File: config.mk
export PLATFORM = asap7
export DESIGN_NAME = nx_stream_skid
export DESIGN_NICKNAME = d
export VERILOG_FILES = /design/src/rtl/NXConstants.sv /design/src/rtl/nx_stream_skid.sv
export SDC_FILE = /design/constraint.sdc
export NUM_CORES = 1
export LEC_CHECK = 0
export BUFFER_PORTS_ARGS = -buffer_cell BUFx2_ASAP7_75t_R
export CORE_ASPECT_RATIO = 1.25
export CORE_MARGIN = 1
export CORE_UTILIZATION = 40
export CORNER = TC
export DETAILED_ROUTE_END_ITERATION = 10
export GPL_TIMING_DRIVEN = 1
export PLACE_DENSITY_LB_ADDON = 0.2
export SETUP_SLACK_MARGIN = 15.0
export SYNTH_ARGS = -nofsm -noshare
export SYNTH_HDL_FRONTEND = slang
export SYNTH_SLANG_ARGS = --single-unit
File: constraint.sdc
# times in ps, capacitances in fF
create_clock -name i_clk -period 490 [get_ports i_clk]
set_input_delay 49 -clock i_clk [delete_from_list [all_inputs] [get_ports i_clk]]
set_output_delay 49 -clock i_clk [all_outputs]
set_load 1 [all_outputs]
File: src/rtl/NXConstants.sv
// Shared message definitions for the NX node network.
// node_message_t is the payload carried on every node stream.
package NXConstants;

    typedef enum logic [1:0] {
        CMD_LOAD_INSTR  = 2'd0,
        CMD_LOAD_OUTPUT = 2'd1,
        CMD_SIGNAL      = 2'd2,
        CMD_CONTROL     = 2'd3
    } node_command_t;

    typedef struct packed {
        logic [3:0]    row;
        logic [3:0]    column;
        node_command_t command;
        logic [5:0]    tag;
    } node_header_t;

    typedef struct packed {
        node_header_t header;
        logic [15:0]  payload;
    } node_message_t;

endpackage

File: src/rtl/nx_stream_skid.sv
// Two-entry skid buffer on a node_message_t valid/ready stream.
// Every output, including the producer-facing ready, comes straight from a flop.
module nx_stream_skid
    import NXConstants::*;
(
    input  logic          i_clk,
    input  logic          i_rst,
    input  node_message_t i_inbound_data,
    input  logic          i_inbound_valid,
    output logic          o_inbound_ready,
    output node_message_t o_outbound_data,
    output logic          o_outbound_valid,
    input  logic          i_outbound_ready
);

    node_message_t out_data;
    logic          out_valid;
    node_message_t skid_data;
    logic          skid_valid;

    logic acc;
    logic free;

    assign acc  = i_inbound_valid & ~skid_valid;
    assign free = ~out_valid | i_outbound_ready;

    // A free primary always drains the skid first, which keeps strict FIFO order;
    // ready is low whenever the skid is occupied, so no input can race it.
    always_ff @(posedge i_clk or negedge i_rst) begin
        if (!i_rst) begin
            out_data   <= '0;
            out_valid  <= 1'b0;
            skid_data  <= '0;
            skid_valid <= 1'b0;
        end else if (free) begin
            if (skid_valid) begin
                out_data   <= skid_data;
                out_valid  <= 1'b1;
                skid_valid <= 1'b0;
            end else if (acc) begin
                out_data  <= i_inbound_data;
                out_valid <= 1'b1;
            end else begin
                out_valid <= 1'b0;
            end
        end else if (acc) begin
            skid_data  <= i_inbound_data;
            skid_valid <= 1'b1;
        end
    end

    assign o_inbound_ready  = ~skid_valid;
    assign o_outbound_data  = out_data;
    assign o_outbound_valid = out_valid;

endmodule

File: asap7_excerpts/config.mk
# Some lines of asap7/config.mk
# The design's config.mk overrides what is set with ?=.
export DONT_USE_CELLS          = *x1p*_ASAP7* *xp*_ASAP7*
export DONT_USE_CELLS          += SDF* ICG*
export MIN_ROUTING_LAYER       ?= M2
export MIN_CLK_ROUTING_LAYER   ?= M4
export MAX_ROUTING_LAYER       ?= M7
File: asap7_excerpts/tech.lef
# Some lines of asap7/lef/asap7_tech_1x_201209.lef
LAYER M2
  TYPE ROUTING ;
  DIRECTION HORIZONTAL ;
  WIDTH 0.018 ;
  PITCH 0.045 0.036 ;
END M2
LAYER M3
  TYPE ROUTING ;
  DIRECTION VERTICAL ;
  PITCH 0.036 ;
  WIDTH 0.018 ;
END M3
LAYER M4
  TYPE ROUTING ;
  DIRECTION HORIZONTAL ;
  PITCH 0.048 ;
  WIDTH 0.024 ;
END M4
LAYER M5
  TYPE ROUTING ;
  DIRECTION VERTICAL ;
  PITCH 0.048 ;
  WIDTH 0.024 ;
END M5
LAYER M6
  TYPE ROUTING ;
  DIRECTION HORIZONTAL ;
  PITCH 0.064 ;
  WIDTH 0.032 ;
END M6
LAYER M7
  TYPE ROUTING ;
  DIRECTION VERTICAL ;
  PITCH 0.064 ;
  WIDTH 0.032 ;
  TYPE ROUTING ;
  DIRECTION VERTICAL ;
END M7
# Some lines of asap7/lef/asap7sc7p5t_28_R_1x_220121a.lef
SITE asap7sc7p5t
  CLASS CORE ;
  SIZE 0.054 BY 0.270 ;
END asap7sc7p5t
File: asap7_excerpts/setRC.tcl
# Some lines of asap7/setRC.tcl
# kohm/um and fF/um, for estimates until the routed wires are extracted.
set_layer_rc -layer M2 -resistance 4.62311E-02 -capacitance 1.84542E-01
set_layer_rc -layer M3 -resistance 3.63251E-02 -capacitance 1.53955E-01
set_layer_rc -layer M4 -resistance 2.03083E-02 -capacitance 1.89434E-01
set_layer_rc -layer M5 -resistance 1.93005E-02 -capacitance 1.71593E-01
set_layer_rc -layer M6 -resistance 1.18619E-02 -capacitance 1.76146E-01
set_layer_rc -layer M7 -resistance 1.25311E-02 -capacitance 1.47030E-01
set_wire_rc -signal -resistance 3.23151E-02 -capacitance 1.73323E-01
set_wire_rc -clock -resistance 5.13971E-02 -capacitance 1.44549E-01
File: asap7_excerpts/cells.lib
/* Excerpt of the cell library that the flow read, with its values unchanged. It holds, for a
   selection of cell families, the type with the most total area after synthesis (run 1). Some cells
   of the worst setup path after layout (run 1) are included. Delay tables are given for some arcs
   of that path, cut to the rows and columns near its slews and loads. Further tables are examples,
   with their first few index points only. All files have the units and conditions of the first.
   Everything else is left out. */
/* asap7/lib/NLDM/asap7sc7p5t_INVBUF_RVT_TT_nldm_220122.lib.gz */
library (asap7sc7p5t_INVBUF_RVT_TT_nldm_211120) {
  delay_model : table_lookup;
  capacitive_load_unit (1,ff);
  leakage_power_unit : "1pW";
  time_unit : "1ps";
  voltage_unit : "1V";
  nom_temperature : 25;
  nom_voltage : 0.7;
  operating_conditions (PVT_0P7V_25C) {
    process : 1;
    temperature : 25;
    voltage : 0.7;
  }
  lu_table_template (delay_template_7x7_x1) {
    variable_1 : input_net_transition;
    variable_2 : total_output_net_capacitance;
  }
  cell (BUFx2_ASAP7_75t_R) {
    area : 0.0729;
    pin (Y) {
      direction : output;
      function : "A";
      timing () {
        related_pin : "A";
        timing_sense : positive_unate;
        timing_type : combinational;
        cell_rise (delay_template_7x7_x1) {
          index_1 ("160, 320");
          index_2 ("1.44, 2.88");
          values ( \
            "44.65, 48.4698", \
            "56.8816, 61.3067" \
          );
        }
      }
    }
    pin (A) {
      direction : input;
      capacitance : 0.534279;
    }
  }
  cell (BUFx3_ASAP7_75t_R) {
    area : 0.08748;
    pin (Y) {
      direction : output;
      function : "A";
      timing () {
        related_pin : "A";
        timing_sense : positive_unate;
        timing_type : combinational;
        cell_rise (delay_template_7x7_x1) {
          index_1 ("20, 40");
          index_2 ("46.08, 92.16");
          values ( \
            "80.6707, 141.619", \
            "85.9752, 146.954" \
          );
        }
      }
    }
    pin (A) {
      direction : input;
      capacitance : 0.62959;
    }
  }
}
/* asap7/lib/NLDM/asap7sc7p5t_OA_RVT_TT_nldm_211120.lib.gz */
library (asap7sc7p5t_OA_RVT_TT_nldm_211120) {
  cell (OA21x2_ASAP7_75t_R) {
    area : 0.10206;
    leakage_power () {
      value : 177.822;
    }
    pin (Y) {
      direction : output;
      function : "(A1 * B) + (A2 * B)";
    }
    pin (A1) {
      direction : input;
      capacitance : 0.554684;
    }
    pin (A2) {
      direction : input;
      capacitance : 0.584891;
    }
    pin (B) {
      direction : input;
      capacitance : 0.572654;
    }
  }
}
/* asap7/lib/NLDM/asap7sc7p5t_SEQ_RVT_TT_nldm_220123.lib */
library (asap7sc7p5t_SEQ_RVT_TT_nldm_220123) {
  lu_table_template (delay_template_7x7) {
    variable_1 : input_net_transition;
    variable_2 : total_output_net_capacitance;
  }
  power_lut_template (passive_power_template_7x1) {
    variable_1 : input_transition_time;
  }
  cell (DFFASRHQNx1_ASAP7_75t_R) {
    area : 0.37908;
    leakage_power () {
      value : 288.555;
    }
    pin (QN) {
      direction : output;
      function : "IQN";
      timing () {
        related_pin : "CLK";
        timing_sense : non_unate;
        timing_type : rising_edge;
        cell_rise (delay_template_7x7) {
          index_1 ("20, 40");
          index_2 ("0.72, 1.44, 2.88, 5.76");
          values ( \
            "56.3661, 61.5683, 70.0939, 84.197", \
            "61.9452, 67.1315, 75.668, 89.7751" \
          );
        }
      }
    }
    pin (CLK) {
      direction : input;
      capacitance : 0.462899;
      internal_power () {
        when : "(!D * !RESETN * !SETN * !QN)";
        rise_power (passive_power_template_7x1) {
          index_1 ("5, 10");
          values ( \
            "0.267014, 0.264108" \
          );
        }
      }
    }
    pin (D) {
      direction : input;
      capacitance : 0.561679;
    }
    pin (RESETN) {
      direction : input;
      capacitance : 0.73979;
    }
    pin (SETN) {
      direction : input;
      capacitance : 1.07945;
    }
    ff (IQN,IQNN) {
      clear : "!SETN";
      clocked_on : "CLK";
      next_state : "!D";
      preset : "!RESETN";
    }
  }
}
/* asap7/lib/NLDM/asap7sc7p5t_SIMPLE_RVT_TT_nldm_211120.lib.gz */
library (asap7sc7p5t_SIMPLE_RVT_TT_nldm_211120) {
  cell (NOR2x1_ASAP7_75t_R) {
    area : 0.08748;
    leakage_power () {
      value : 82.0628;
    }
    pin (Y) {
      direction : output;
      function : "(!A * !B)";
    }
    pin (A) {
      direction : input;
      capacitance : 1.00136;
    }
    pin (B) {
      direction : input;
      capacitance : 1.01718;
    }
  }
}
-- After elaboration in Yosys (flattened, before gate mapping)
Index checks and enable logic that the tools add are counted.
- $add $sub $neg: 0
- multiply operators: 0
- div/mod/pow operators: 0
- $lt $le $gt $ge: 0
- equality and inequality tests: 0
- shift-type cells: 0
- multiplexer cells: 6
- bitwise gates (word level): 5
- reductions and logical operators: 4
- operators by type and width (kind ; count):
    $mux W32 ; 2
    $mux W1 ; 4
    $reduce_and A2 Y1 ; 2
    $reduce_bool A2 Y1 ; 2
    $not A1 Y1 ; 3
    $and A1 B1 Y1 ; 1
    $or A1 B1 Y1 ; 1
- register bits after elaboration: 66
- bits in latches: 0
- RAM bits: 0
- memory bits (read-only): 0
- output and inout bits: 34
- memories: 0

-- Longest topological paths before layout
Gate-level depths: netlist (run 1).
- depth in word-level cells: 4
- mapped depth: 6
- mapped depth without buffers: 4

-- Worst setup path after synthesis (run 1)
OpenSTA, ideal clock, no wires.
- path type: register -> register
- start point: reg out_valid, in the netlist o_outbound_valid
- end point: reg out_data, in the netlist o_outbound_data[0]
- arrival: 188.0 ps
- data required time: 471.2 ps
- path slack: 283.1 ps
- cell stages (with the launch flop): 7
- period minus slack after synthesis: 206.9 ps
- cells stage by stage: DFFASRHQNx1 > NOR2x2 > AO21x1 > BUFx6f > BUFx6f > NAND2x1 > OA21x2
- word-level cells in the longest chain between the ends: 3
- RTL lines (item ; RTL line ; text):
    start: declaration ; nx_stream_skid.sv:17 ; logic out_valid;
    start signal: assignment ; nx_stream_skid.sv:32 ; out_valid <= 1'b0;
    start signal: assignment ; nx_stream_skid.sv:38 ; out_valid <= 1'b1;
    start signal: assignment ; nx_stream_skid.sv:42 ; out_valid <= 1'b1;
    $not A1 Y1 ; nx_stream_skid.sv:25 ; assign free = ~out_valid | i_outbound_ready;
    $or A1 B1 Y1 ; nx_stream_skid.sv:25 ;
    $reduce_and A2 Y1 (no line) ; - ;
    end signal: assignment ; nx_stream_skid.sv:37 ; out_data <= skid_data;
    end signal: assignment ; nx_stream_skid.sv:41 ; out_data <= i_inbound_data;
    end: declaration ; nx_stream_skid.sv:16 ; node_message_t out_data;
No other way between the ends.
A chain may end at the register's enable or synchronous reset.

-- Worst setup path in the final report (run 1)
- start point: reg skid_valid
- end point: out o_inbound_ready
- word-level cells in the longest chain between the ends: 1
- RTL lines (item ; RTL line ; text):
    start: declaration ; nx_stream_skid.sv:19 ; logic skid_valid;
    start signal: assignment ; nx_stream_skid.sv:34 ; skid_valid <= 1'b0;
    start signal: assignment ; nx_stream_skid.sv:39 ; skid_valid <= 1'b0;
    start signal: assignment ; nx_stream_skid.sv:48 ; skid_valid <= 1'b1;
    $not A1 Y1 ; nx_stream_skid.sv:52 ; assign o_inbound_ready = ~skid_valid;
    end: declaration ; nx_stream_skid.sv:10 ; output logic o_inbound_ready,
No other way between the ends.

-- Cells and area after synthesis (run 1), for the excerpt's cell types
- instances and area (cell type ; count ; total area (um^2)):
    DFFASRHQNx1 ; 66 ; 25.019
    NOR2x1 ; 64 ; 5.599
    OA21x2 ; 33 ; 3.368
    BUFx2 ; 7 ; 0.510
    BUFx3 ; 3 ; 0.262
    other types (11) ; 147 ; 12.655
    all cells ; 320 ; 47.414

-- Cell delays on the worst setup path of the routed design (run 1)
Extracted parasitics: loads include the wires, and delays are computed at the effective capacitance, not at the whole load.
- path type: register -> output
- launch clock arrival: 60.8 ps
- arc by arc (cell type ; timing arc ; edges ; wire delay to the input (ps) ; input slew (ps) ; load capacitance (fF) ; cell delay (ps) ; output arrival (ps)):
    DFFASRHQNx1 ; CLK->QN ; rise->rise ; 0.0 ; 21.1 ; 1.95 ; 64.9 ; 125.7
    BUFx3 ; A->Y ; rise->rise ; 0.1 ; 31.3 ; 58.89 ; 89.3 ; 215.0
    BUFx2 ; A->Y ; rise->rise ; 5.7 ; 197.5 ; 1.14 ; 46.7 ; 267.4
- arrival: 267.5 ps
- data required time: 441.0 ps
- path slack: 173.5 ps

==> results of run 1 <==
-- final cells by class --
| type | count | area, µm² | share of cell area |
|---|---|---|---|
| sequential | 66 | 25.0 | 0.434 |
| multi-input combinational | 197 | 18.2 | 0.316 |
| timing repair buffer | 73 | 5.38 | 0.0934 |
| tie | 66 | 2.89 | 0.0501 |
| tap | 88 | 2.57 | 0.0445 |
| clock buffer | 15 | 2.03 | 0.0352 |
| inverter | 35 | 1.53 | 0.0266 |
-- registers in the layout, summed over array words and instances (netlist names) --
signal and cells:
skid_valid 1, skid_data 32, o_outbound_data 32, o_outbound_valid 1
-- per-layer routing --
layer  global-route usage  up-vias  part of all wire
M7                      0        -                 0
M6                      0        0                 0
M5                 0.0283        0             0.046
M4                 0.0280       45             0.086
M3                  0.126      131              0.48
M2                  0.137     1678              0.38
M1                      -     1195                 -
-- stage by stage --
stage	util	total power [µW]	instances
3_3_place_gp	0.484	340	525
6_report	0.502	468	540
3_5_place_dp	0.484	342	525
5_1_grt	0.502	486	540
2_1_floorplan	-	311	385
4_1_cts	0.502	472	540
-- cell usage after synthesis --
cell type,instances
DFFASRHQNx1,66
NOR2x1,64
AO21x1,37
INVx1,35
OA21x2,33
NAND2x1,32
AO21x2,28
BUFx2,7
BUFx6f,5
BUFx12f,3
BUFx3,3
BUFx4f,3
AND3x1,1
NOR2x2,1
OR3x1,1
TIEHIx1,1
-- path summary, 6_finish.rpt --
path	startpoint	depth (start not counted)	to	slack, ps
min in group i_clk	i_inbound_data[21]	2	skid_data[21]$_DFFE_PN0P_	9
max reg2reg	o_outbound_valid$_DFFE_PN0P_	5	o_outbound_data[10]$_DFFE_PN0P_	181
min	i_rst	1	skid_data[30]$_DFFE_PN0P_	4
max	skid_valid$_DFFE_PN0P_	2	o_inbound_ready	173
max in group asynchronous	i_rst	2	skid_data[15]$_DFFE_PN0P_	370
min reg2reg	o_outbound_data[3]$_DFFE_PN0P_	2	o_outbound_data[3]$_DFFE_PN0P_	70
-- kinds of logic (layout without fill, tap and decap cells) --
family | Yosys count | after routing | share of synthesized area
simple gates | 99 | 99 | 0.184
other cells | 1 | 66 | 0.000923
compound gates | 98 | 98 | 0.200
buf+inv | 56 | 123 | 0.0879
flops | 66 | 66 | 0.528
-- critical path: stages, from the launching register on --
cell and delay [ps]:
DFFASRHQNx1 65, BUFx3 89, BUFx2 47
-- where the power goes --
| part | leakage [µW] | switching [µW] | internal (µW) | total (µW) |
|---|---|---|---|---|
| combinational | 0.0204 | 56.2 | 70.7 | 127 |
| sequential | 0.0118 | 27.6 | 183 | 210 |
| clock | 0.00264 | 54.0 | 77.0 | 131 |
| total | 0.0348 | 138 | 330 | 468 |
==> impl.org, run 1 <==
** Outcome
- Outcome :: finished clean

** Drt
- Detailed routing placed a total of between 70 and 80 µm of wire on M4.
- In this run, the number of DRC markers left after iteration 0 of detailed routing was just over 100.
- M2 layer wirelength in the final routing :: roughly 320 µm
- Wires add up to 841 µm.
- Vias per cell :: between 5 and 6
- Residual DRC :: 0
- Detailed routing placed a total of 406 µm of wire on M3.
- Detail-routed net length per standard cell :: around 1.6 µm
- The detailed router placed between 3000 and 4000 vias in this run.
- Before antenna repair, the detailed router went through 3 iterations.
- Antenna violation net count after detailed routing :: 0

** Logic synthesis
- Yosys warning total :: 1
- After synthesis the netlist holds a flip-flop and latch count of 66.
- Mapped Cells :: 320
- The synthesized design spends more area on one cell type than any other, namely DFFASRHQNx1.
- The synthesized netlist contains 16 unique library cells.
- In this run the cell area of the synthesized design comes to 47.4 µm².
- Of the post-synthesis cell area, the dominant cell type holds 0.528.
- Sequential fraction of the synthesis area :: 0.528
- Largest cells by area after synthesis :: DFFASRHQNx1, NOR2x1, OA21x2
- The average instance in the mapped netlist occupies about 0.15 µm².

** Min path
- The min-delay analysis places its worst path in the category in -> async.

** Critical path
- Required time at the worst-slack endpoint :: roughly 440 ps
- Of all nets on the critical path, the largest fanout is between 60 and 70.
- The critical path is of the reg -> out type.
- For the worst setup path, the data arrival time is approximately 270 ps.
- Nature of the critical path endpoint :: output port
- The worst setup path is launched from a flop.

** Floorplan
- The region available for standard cell placement spans about 110 µm².
- From left edge to right edge, the die measures 11.7 µm.
- For this configuration, the core starts out at a cell density of 0.413.
- Placement row count :: 44
- Height of the chip :: around 14 µm
- Die outline area :: approximately 170 µm²
- In this run the count of I/O pins placed on the die edge is 70.

** Cells and area
- From synthesis to final layout, the design area changed by 21.5%.
- Most frequent cells in the layout :: BUFx2, DFFASRHQNx1, TIEHIx1
- Most frequent standard cell in the layout excluding fill and tap cells :: BUFx2
- Net count reported at finish :: 484
- Filler cell count in the final layout :: 670
- In the final layout, the share of cells above drive strength 1 is 0.334.
- Antenna Diode Count :: 0
- Post-route standard cell area excluding fillers :: 57.6 µm²

** CTS
- Clock input transition at the sequential cells of the worst setup and hold paths :: around 21 ps
- TritonCTS built the clock tree.
- Clock Path Buffers :: 2
- Sinks on Clock Net :: 66
- Buffers inserted to repair hold after CTS numbered 0.
- In this run the post-CTS setup repair buffer count came out at 0.
- Resized cells post-CTS :: 0
- Source-to-sink clock delay at the later pin of the worst-skew pair :: between 60 and 70 ps
- The tree is rooted in a BUFx4.
- The clock tree synthesis step divided the H-tree into 3 levels.
- Clock tree synthesis inserted a total of 9 buffers.

** Place
- Number of port buffers :: between 60 and 70
- Final weighted congestion of routability-driven global placement :: approximately 0.50
- Area after DPL :: between 50 and 60 µm²
- Worst-case setup slack after placement :: ~180 ps
- HPWL after detailed placement :: between 500 and 600 µm

** Timing
- Final worst path period need :: 317 ps
- Measured slew at the worst slew-check pin :: between 200 and 250 ps
- In the post-route analysis, the smallest setup slack over all paths is 173 ps.
- After routing, the total negative slack on setup checks comes to 0 ps.
- The count of final hold-check violations is 0.
- Timing would allow up to ~3200 MHz.
- Final number of max-transition violations :: 0
- Clock skew on the completed layout was measured at approximately 3.5 ps.
- The tightest hold path in the finished design has a slack of between 3 and 4 ps.
- Final Cycle Share :: 0.646
- Headroom to the max-slew limit came out at 0.340.
- Unrepaired setup endpoints after global routing :: no
- Setup violations remaining at the end of the flow were counted as 0.

** Flow run
- Max cap viols :: 0

** Power
- Areal power density over the cells :: ~8100 mW/mm²
- Peak supply drop :: 1890 µV
- Static power due to leakage :: ~0.035 µW

** GRT
- Number of global-route vias before repair :: about 3000
- Wire length of the first global-routing pass :: approximately 1400 µm
- Global routing finished with a remaining overflow of 0.
- Entering global routing, the biggest net connects 67 pins.
- In the global route stage, overall resource usage came out at 0.0648.
No activity file was read; power rests on OpenSTA's default activity.
==> run 2: changes to the inputs <==
==> constraint.sdc (replaced) <==
# times in ps, capacitances in fF
create_clock -name i_clk -period 265 [get_ports i_clk]
set_input_delay 26.5 -clock i_clk [delete_from_list [all_inputs] [get_ports i_clk]]
set_output_delay 26.5 -clock i_clk [all_outputs]
set_load 1 [all_outputs]
==> impl.org, run 2 (same netlist as run 1, synthesis figures left out) <==
** GRT
- Summed over all layers, the global routing overflow is 0.
- Wire length of the first global-routing pass :: approximately 1500 µm
- Entering global routing, the biggest net connects 67 pins.
- Number of global-route vias before repair :: about 3300
- Combined global-route utilization of all metal layers :: 0.0686

** Timing
- Maximum clock frequency :: around 4300 MHz
- Final Hold Slack :: -6.28 ps
- Unrepaired setup endpoints after global routing :: no
- Setup total negative slack on the finished layout was measured at 0 ps.
- The worst pin sits at a relative slew slack of 0.443.
- Dividing the final minimum period by the clock period gives 0.873.
- Number of endpoints failing setup at the final stage :: 0
- Once routing completed, OpenROAD measured the worst setup slack at ~34 ps.
- For the pin with the worst max-slew slack, the measured transition is around 180 ps.
- Final worst path period need :: roughly 230 ps
- Final number of max-transition violations :: 0
- Final Hold Vio Count :: 4
- Final setup skew :: roughly 3.5 ps

** Place
- At the placement stage, the worst setup path has a slack of between 40 and 50 ps.
- Final weighted congestion of routability-driven global placement :: about 0.51
- Number of port buffers :: between 60 and 70
- Detailed placement ended at an HPWL of between 500 and 600 µm.

** CTS
- The number of clock buffers added by TritonCTS is 9.
- TritonCTS built the clock tree.
- H-tree depth :: 3
- Clock input transition at the sequential cells of the worst setup and hold paths :: roughly 20 ps
- Clock Path Buffers :: 2
- The later pin in the worst-skew pair is clocked with a latency of roughly 60 ps.
- CTS saw 66 sinks.
- The cell sitting at the root of the clock tree is a BUFx4.

** Drt
- After detailed routing, the average wire length per cell comes to 1.52 µm.
- The detailed router finished its first iteration with 80 violations.
- In the routed design, unresolved DRC markers number 0.
- Antenna violation net count after detailed routing :: 0
- For this block, the via count after detailed routing is 3300.
- The final layout contains routed wiring with a total length of 885 µm.
- Dividing the detail-routed via count by the number of cells gives 5.68.
- First-pass detailed-route iteration total :: 3

** Outcome
- The final reports fail on negative hold slack.
- The run finished, with violations left.

** Critical path
- The worst setup path is launched from a flop.
- Largest stage delay, worst path :: around 66 ps
- Data on the critical path is required at its endpoint by about 240 ps.
- Nature of the critical path endpoint :: output port
- For flop-to-flop paths, the worst setup slack is ~37 ps.
- Data on the critical path arrives at its endpoint at just over 200 ps.
- Category of the most critical setup path :: reg -> out
- Of all nets on the critical path, the largest fanout is 33.
- Critical path's slowest cell :: DFFASRHQNx1
- The critical path goes through BUFx12 -> BUFx2.

** Cells and area
- Most frequent standard cell in the layout excluding fill and tap cells :: BUFx2
- Net count reported at finish :: approximately 530
- Core Util, Final :: 0.531
- Of the cells placed in the final design, the portion with a size suffix greater than 1 is 0.389.
- Compared with the post-synthesis result, the final layout area differs by 28.5%.
- Filler cell count in the final layout :: just under 700
- Most frequent cells in the layout :: BUFx2, DFFASRHQNx1, TIEHIx1
- 0 antenna diodes ended up in the layout.

** Power
- Peak supply drop :: about 3600 µV
- Power Total :: between 800 and 900 µW
- In this run the power density over the cells is ~14000 mW/mm².
- The analysis attributes to cell leakage a power of a little under 0.04 µW.

** Floorplan
- Height of the chip :: 14.2 µm
- In this run the horizontal extent of the chip is 11.7 µm.
- During I/O placement, the number of pins put on the boundary was 70.
- The die covers around 170 µm².
- The initialized floorplan defines 44 standard-cell rows.
- Area of the placeable core :: between 100 and 150 µm²
- For this configuration, the core starts out at a cell density of 0.413.

** Min path
- Type of the worst min-delay path :: in -> async

** Flow run
- Across the run, the number of max-cap violations was 0.
[run 2: cell count changes in the layout (fill, tap and decap cells not counted)]
cell and change:
BUFx2 +37, BUFx4 +1, BUFx6f +3, BUFx8 -2, BUFx10 +1, BUFx12 +1
[run 2: final timing paths]
path | startpoint | end | cells after the start
hold / removal | i_rst | o_outbound_data[10]$_DFFE_PN0P_ | 3
min in group i_clk | i_inbound_data[23] | skid_data[23]$_DFFE_PN0P_ | 3
setup reg to reg | skid_valid$_DFFE_PN0P_ | o_outbound_data[1]$_DFFE_PN0P_ | 5
max in group asynchronous | i_rst | o_outbound_data[19]$_DFFE_PN0P_ | 3
hold reg to reg | o_outbound_data[7]$_DFFE_PN0P_ | o_outbound_data[7]$_DFFE_PN0P_ | 2
setup / recovery | skid_valid$_DFFE_PN0P_ | o_inbound_ready | 2
[run 2: critical path: cells and delay by family, from the launching register on]
| kind | cells | cell delay, ps |
|---|---|---|
| flops | 1 | 66 |
| buf+inv | 2 | 73 |
[run 2: report_power, final]
group	internal (µW)	switching (µW)	leakage, µW
Clock	137	101	0.00254
Sequential	338	51.5	0.0118
Combinational	140	107	0.0242
[run 2: per-stage QoR]
step	instance area, µm²	std cells	hold slack [ps]
final	60.9	581	-6.28
after global routing	60.9	581	0.605
after CTS	60.9	580	1.16
after detailed placement	56.1	528	53.5
after global placement	56.1	528	54.0
after floorplan	50.3	385	5.34
[run 2: per-layer routing]
metal	vias to the layer above	wire length, µm	track usage
M1	1277	-	-
M2	1814	349	0.152
M3	161	414	0.131
M4	48	80	0.0270
M5	0	40	0.0288
M6	0	0	0
M7	-	0	0
[run 2: area by class of cell]
cell class | count | area [µm²] | area share
clock buffers | 15 | 1.95 | 0.0321
repair buffers | 114 | 8.78 | 0.144
inverters | 35 | 1.53 | 0.0251
well taps | 88 | 2.57 | 0.0421
flip-flops and latches | 66 | 25.0 | 0.411
multi-input cells | 197 | 18.2 | 0.299
tie cells | 66 | 2.89 | 0.0474
[run 2: repair_timing]
action,CTS,global route
gates resized for setup,3,0
hold endpoints to repair,100,1
hold buffers,35,1
endpoints found under the setup margin,1,0
setup buffers,1,0
==> run 3: changes to the inputs <==
--- a/config.mk
+++ b/config.mk
@@ -5,6 +5,7 @@
 export SDC_FILE = /design/constraint.sdc
 export NUM_CORES = 1
 export LEC_CHECK = 0
+export ABC_AREA = 1
 export BUFFER_PORTS_ARGS = -buffer_cell BUFx2_ASAP7_75t_R
 export CORE_ASPECT_RATIO = 1.25
 export CORE_MARGIN = 1
==> impl.org, run 3 <==
** Logic synthesis
- Summed over all instances, the cell type with the most area after synthesis is DFFASRHQNx1.
- By count the netlist is led by OAI21x1, DFFASRHQNx1, INVx1.
- Count leader, synth :: OAI21x1
- Synth Register Bits :: between 60 and 70
- Most frequently used flop master after synthesis :: DFFASRHQNx1
- Mapped cell area :: around 62 µm²
- Counting distinct cell types in the post-synthesis netlist gives 20.
- Mapped Cells :: about 400
- Yosys warning total :: 1
- Largest cells by area after synthesis :: DFFASRHQNx1, OAI21x1, NAND3x2
- The average instance in the mapped netlist occupies approximately 0.16 µm².
- Top-area cell type share of the netlist area :: 0.402
- Async set or reset register ratio after synthesis :: 1.00
- Sequential fraction of the synthesis area :: 0.402

** Critical path
- Chain of cells forming the critical path :: NOR2x1 -> BUFx24 -> NAND3x2 -> NAND2x1
- The worst register-to-register path has a setup slack of around 20 ps.
- Largest stage delay, worst path :: between 70 and 80 ps
- Critical path's slowest cell :: DFFASRHQNx1
- The endpoint identified for the worst register-to-register timing path is skid_data[14]$_DFFE_PN0P_.
- STA classifies the critical path endpoint as a flop.
- The number of buffers and inverters on the critical path is 1.
- The worst setup path is launched from a flop.
- For the worst flop-to-flop path, the logic depth is 4.
- Cell family with most CP delay :: simple AND/OR/NAND/NOR gates
- Required time at the worst-slack endpoint :: approximately 320 ps
- Startpoint of the worst-slack reg-to-reg timing path :: o_outbound_valid$_DFFE_PN0P_
- In this run the worst path has a maximum fanout of 40.
- Cell count along the critical path :: 4
- Data on the critical path arrives at its endpoint at 302 ps.
- The worst setup path is of the reg -> reg kind.

** Timing
- Measured against its own limit, the worst slew margin works out to 0.639.
- Final worst path period need :: about 250 ps
- Setup violations remaining at the end of the flow were counted as 0.
- Unrepaired setup endpoints after global routing :: no
- Final Hold Vio Count :: 0
- After layout, the worst setup slack is between 15 and 20 ps.
- The number of max-slew violations in the final report was 0.
- Final Hold Slack :: around 3.3 ps
- Of the available clock period, the critical path in the final layout requires 0.926.
- Summed negative setup slack over all endpoints :: 0 ps
- For the pin with the worst max-slew slack, the measured transition is approximately 120 ps.
- Final setup skew :: 3.74 ps
- Static timing analysis puts the maximum clock frequency at roughly 4000 MHz.

** Drt
- Violation count after the first detailed-route iteration :: 69
- Antenna violation net count after detailed routing :: 0
- First-pass detailed-route iteration total :: 3
- Detail-routed net length per standard cell :: 1.71 µm
- Detailed Route WL :: roughly 1100 µm
- After detailed routing, the number of vias per cell comes to ~6.
- Number of vias in the routed layout :: 3927
- In the routed design, unresolved DRC markers number 0.

** Cells and area
- Share of final-layout standard cells stronger than drive strength 1 :: 0.298
- Post-route standard cell area excluding fillers :: ~76 µm²
- Core Util, Final :: 0.496
- The number of antenna diodes in the final layout is 0.
- P&R area growth vs syn :: 22.0%
- Net count reported at finish :: 596
- Fill cells in the final layout number between 800 and 900.
- The multi-input combinational cells in the finished layout cover a total of roughly 30 µm².
- Footprint of the flip-flops and latches :: 25.0 µm²
- Most frequent cells in the layout :: BUFx2, OAI21x1, DFFASRHQNx1, TIEHIx1, INVx1
- Most frequent standard cell in the layout excluding fill and tap cells :: BUFx2

** CTS
- Sinks on Clock Net :: 66
- H-tree depth :: 3
- After clock tree synthesis, the clock-pin slew on the worst setup and hold paths is between 20 and 25 ps.
- Clock tree synthesis inserted a total of 9 buffers.
- Clock root buffer master :: BUFx4
- TritonCTS clock tree :: built
- Clock latency on the worst-skew pair, taken at its later pin, is 62 ps.
- Clock Path Buffers :: 2

** Power
- Static power due to leakage :: 0.0464 µW
- Across the VDD grid, the largest voltage drop is around 5800 µV.
- The analysis attributes to net switching a power of about 340 µW.
- Part of the total power dissipated in sequential elements :: 0.383
- Cell internal power was estimated by the tool at 571 µW.
- Areal power density over the cells :: about 12000 mW/mm²
- The share of total power dissipated in combinational logic is 0.350.
- Of the total power, the clock network draws 0.266.
- Of the total power, the share spent switching nets is 0.371.

** GRT
- Residual overflow from global routing :: 0
- Entering global routing, the biggest net connects 47 pins.
- The via count of the first global-routing pass is about 3900.
- The first global-routing pass estimated 1920 µm of wire.
- Across every metal layer, demand over resource in global routing totals 0.0719.

** Min path
- The worst hold path belongs to the class in -> async.

** Place
- Final weighted congestion of routability-driven global placement :: about 0.5
- Timing analysis after detailed placement gives a worst setup slack of between 30 and 40 ps.
- During placement, the flow inserted port buffers numbering 69.
- The wire-length estimate of the detail-placed layout is just under 800 µm.
- Area after DPL :: about 71 µm²

** Outcome
- Outcome :: finished clean

** Floorplan
- Height of the chip :: 15.9 µm
- Top-Level Pins :: 70
- Chip width :: roughly 13 µm
- Starting density of the core :: 0.407
- Area of the placeable core :: roughly 150 µm²
- The initialized floorplan defines slightly above 50 standard-cell rows.
- The die covers around 210 µm².

** Flow run
- Max cap viols :: 0
-- run 3: metal layers --
metal | vias up | global-route usage | wire length (µm)
M1 | 1487 | - | -
M2 | 2222 | 0.160 | 461
M3 | 176 | 0.145 | 555
M4 | 42 | 0.0245 | 82
M5 | 0 | 0.0224 | 40
M6 | 0 | 0 | 0
M7 | - | 0 | 0
-- run 3: cells by family (layout without fill, tap and decap cells) --
| kind of cell | after synthesis | in the layout | synth area share |
|---|---|---|---|
| AO/OA/AOI/OAI | 129 | 129 | 0.242 |
| AND/OR/NAND/NOR | 101 | 101 | 0.242 |
| buffers and inverters | 98 | 202 | 0.113 |
| flip-flops | 66 | 66 | 0.402 |
| other | 1 | 66 | 0.000702 |
-- run 3: through the flow --
stage	std cells	total power (µW)
2_1_floorplan	460	598
3_3_place_gp	616	664
3_5_place_dp	616	667
4_1_cts	666	915
5_1_grt	666	944
6_report	666	907
-- run 3: worst min-delay path, stage by stage --
cell and delay, ps:
BUFx2 13, BUFx2 23, BUFx6f 35
-- run 3: what timing repair did --
item,in CTS,in global routing
hold buffers,34,0
gates resized for setup,1,0
endpoints found under the setup margin,1,0
setup buffers,1,0
hold endpoints to repair,82,0
-- run 3: final cells by class --
type / instances / share of cell area
Sequential cell: 66 / 0.329
Multi-Input combinational cell: 230 / 0.397
Inverter: 68 / 0.0403
Timing Repair Buffer: 119 / 0.131
Clock buffer: 15 / 0.0257
Tie cell: 66 / 0.0380
Tap cell: 102 / 0.0391
-- run 3: worst max path at each step --
stage	from	to	slack, ps
2_1_floorplan	skid_valid$_DFFE_PN0P_	o_outbound_data[10]$_DFFE_PN0P_	58
6_report	o_outbound_valid$_DFFE_PN0P_	skid_data[14]$_DFFE_PN0P_	20
3_5_place_dp	skid_valid$_DFFE_PN0P_	skid_data[19]$_DFFE_PN0P_	36
4_1_cts	skid_valid$_DFFE_PN0P_	o_inbound_ready	31
5_1_grt	skid_valid$_DFFE_PN0P_	skid_data[19]$_DFFE_PN0P_	21
3_3_place_gp	skid_valid$_DFFE_PN0P_	skid_data[19]$_DFFE_PN0P_	36
-- run 3: power by group through the flow --
stage | clock, µW | sequential (µW) | combinational (µW)
6_report | 242 | 348 | 318
5_1_grt | 254 | 351 | 339
3_5_place_dp | 0 | 355 | 312
4_1_cts | 244 | 348 | 323
2_1_floorplan | 0 | 352 | 246
3_3_place_gp | 0 | 355 | 310
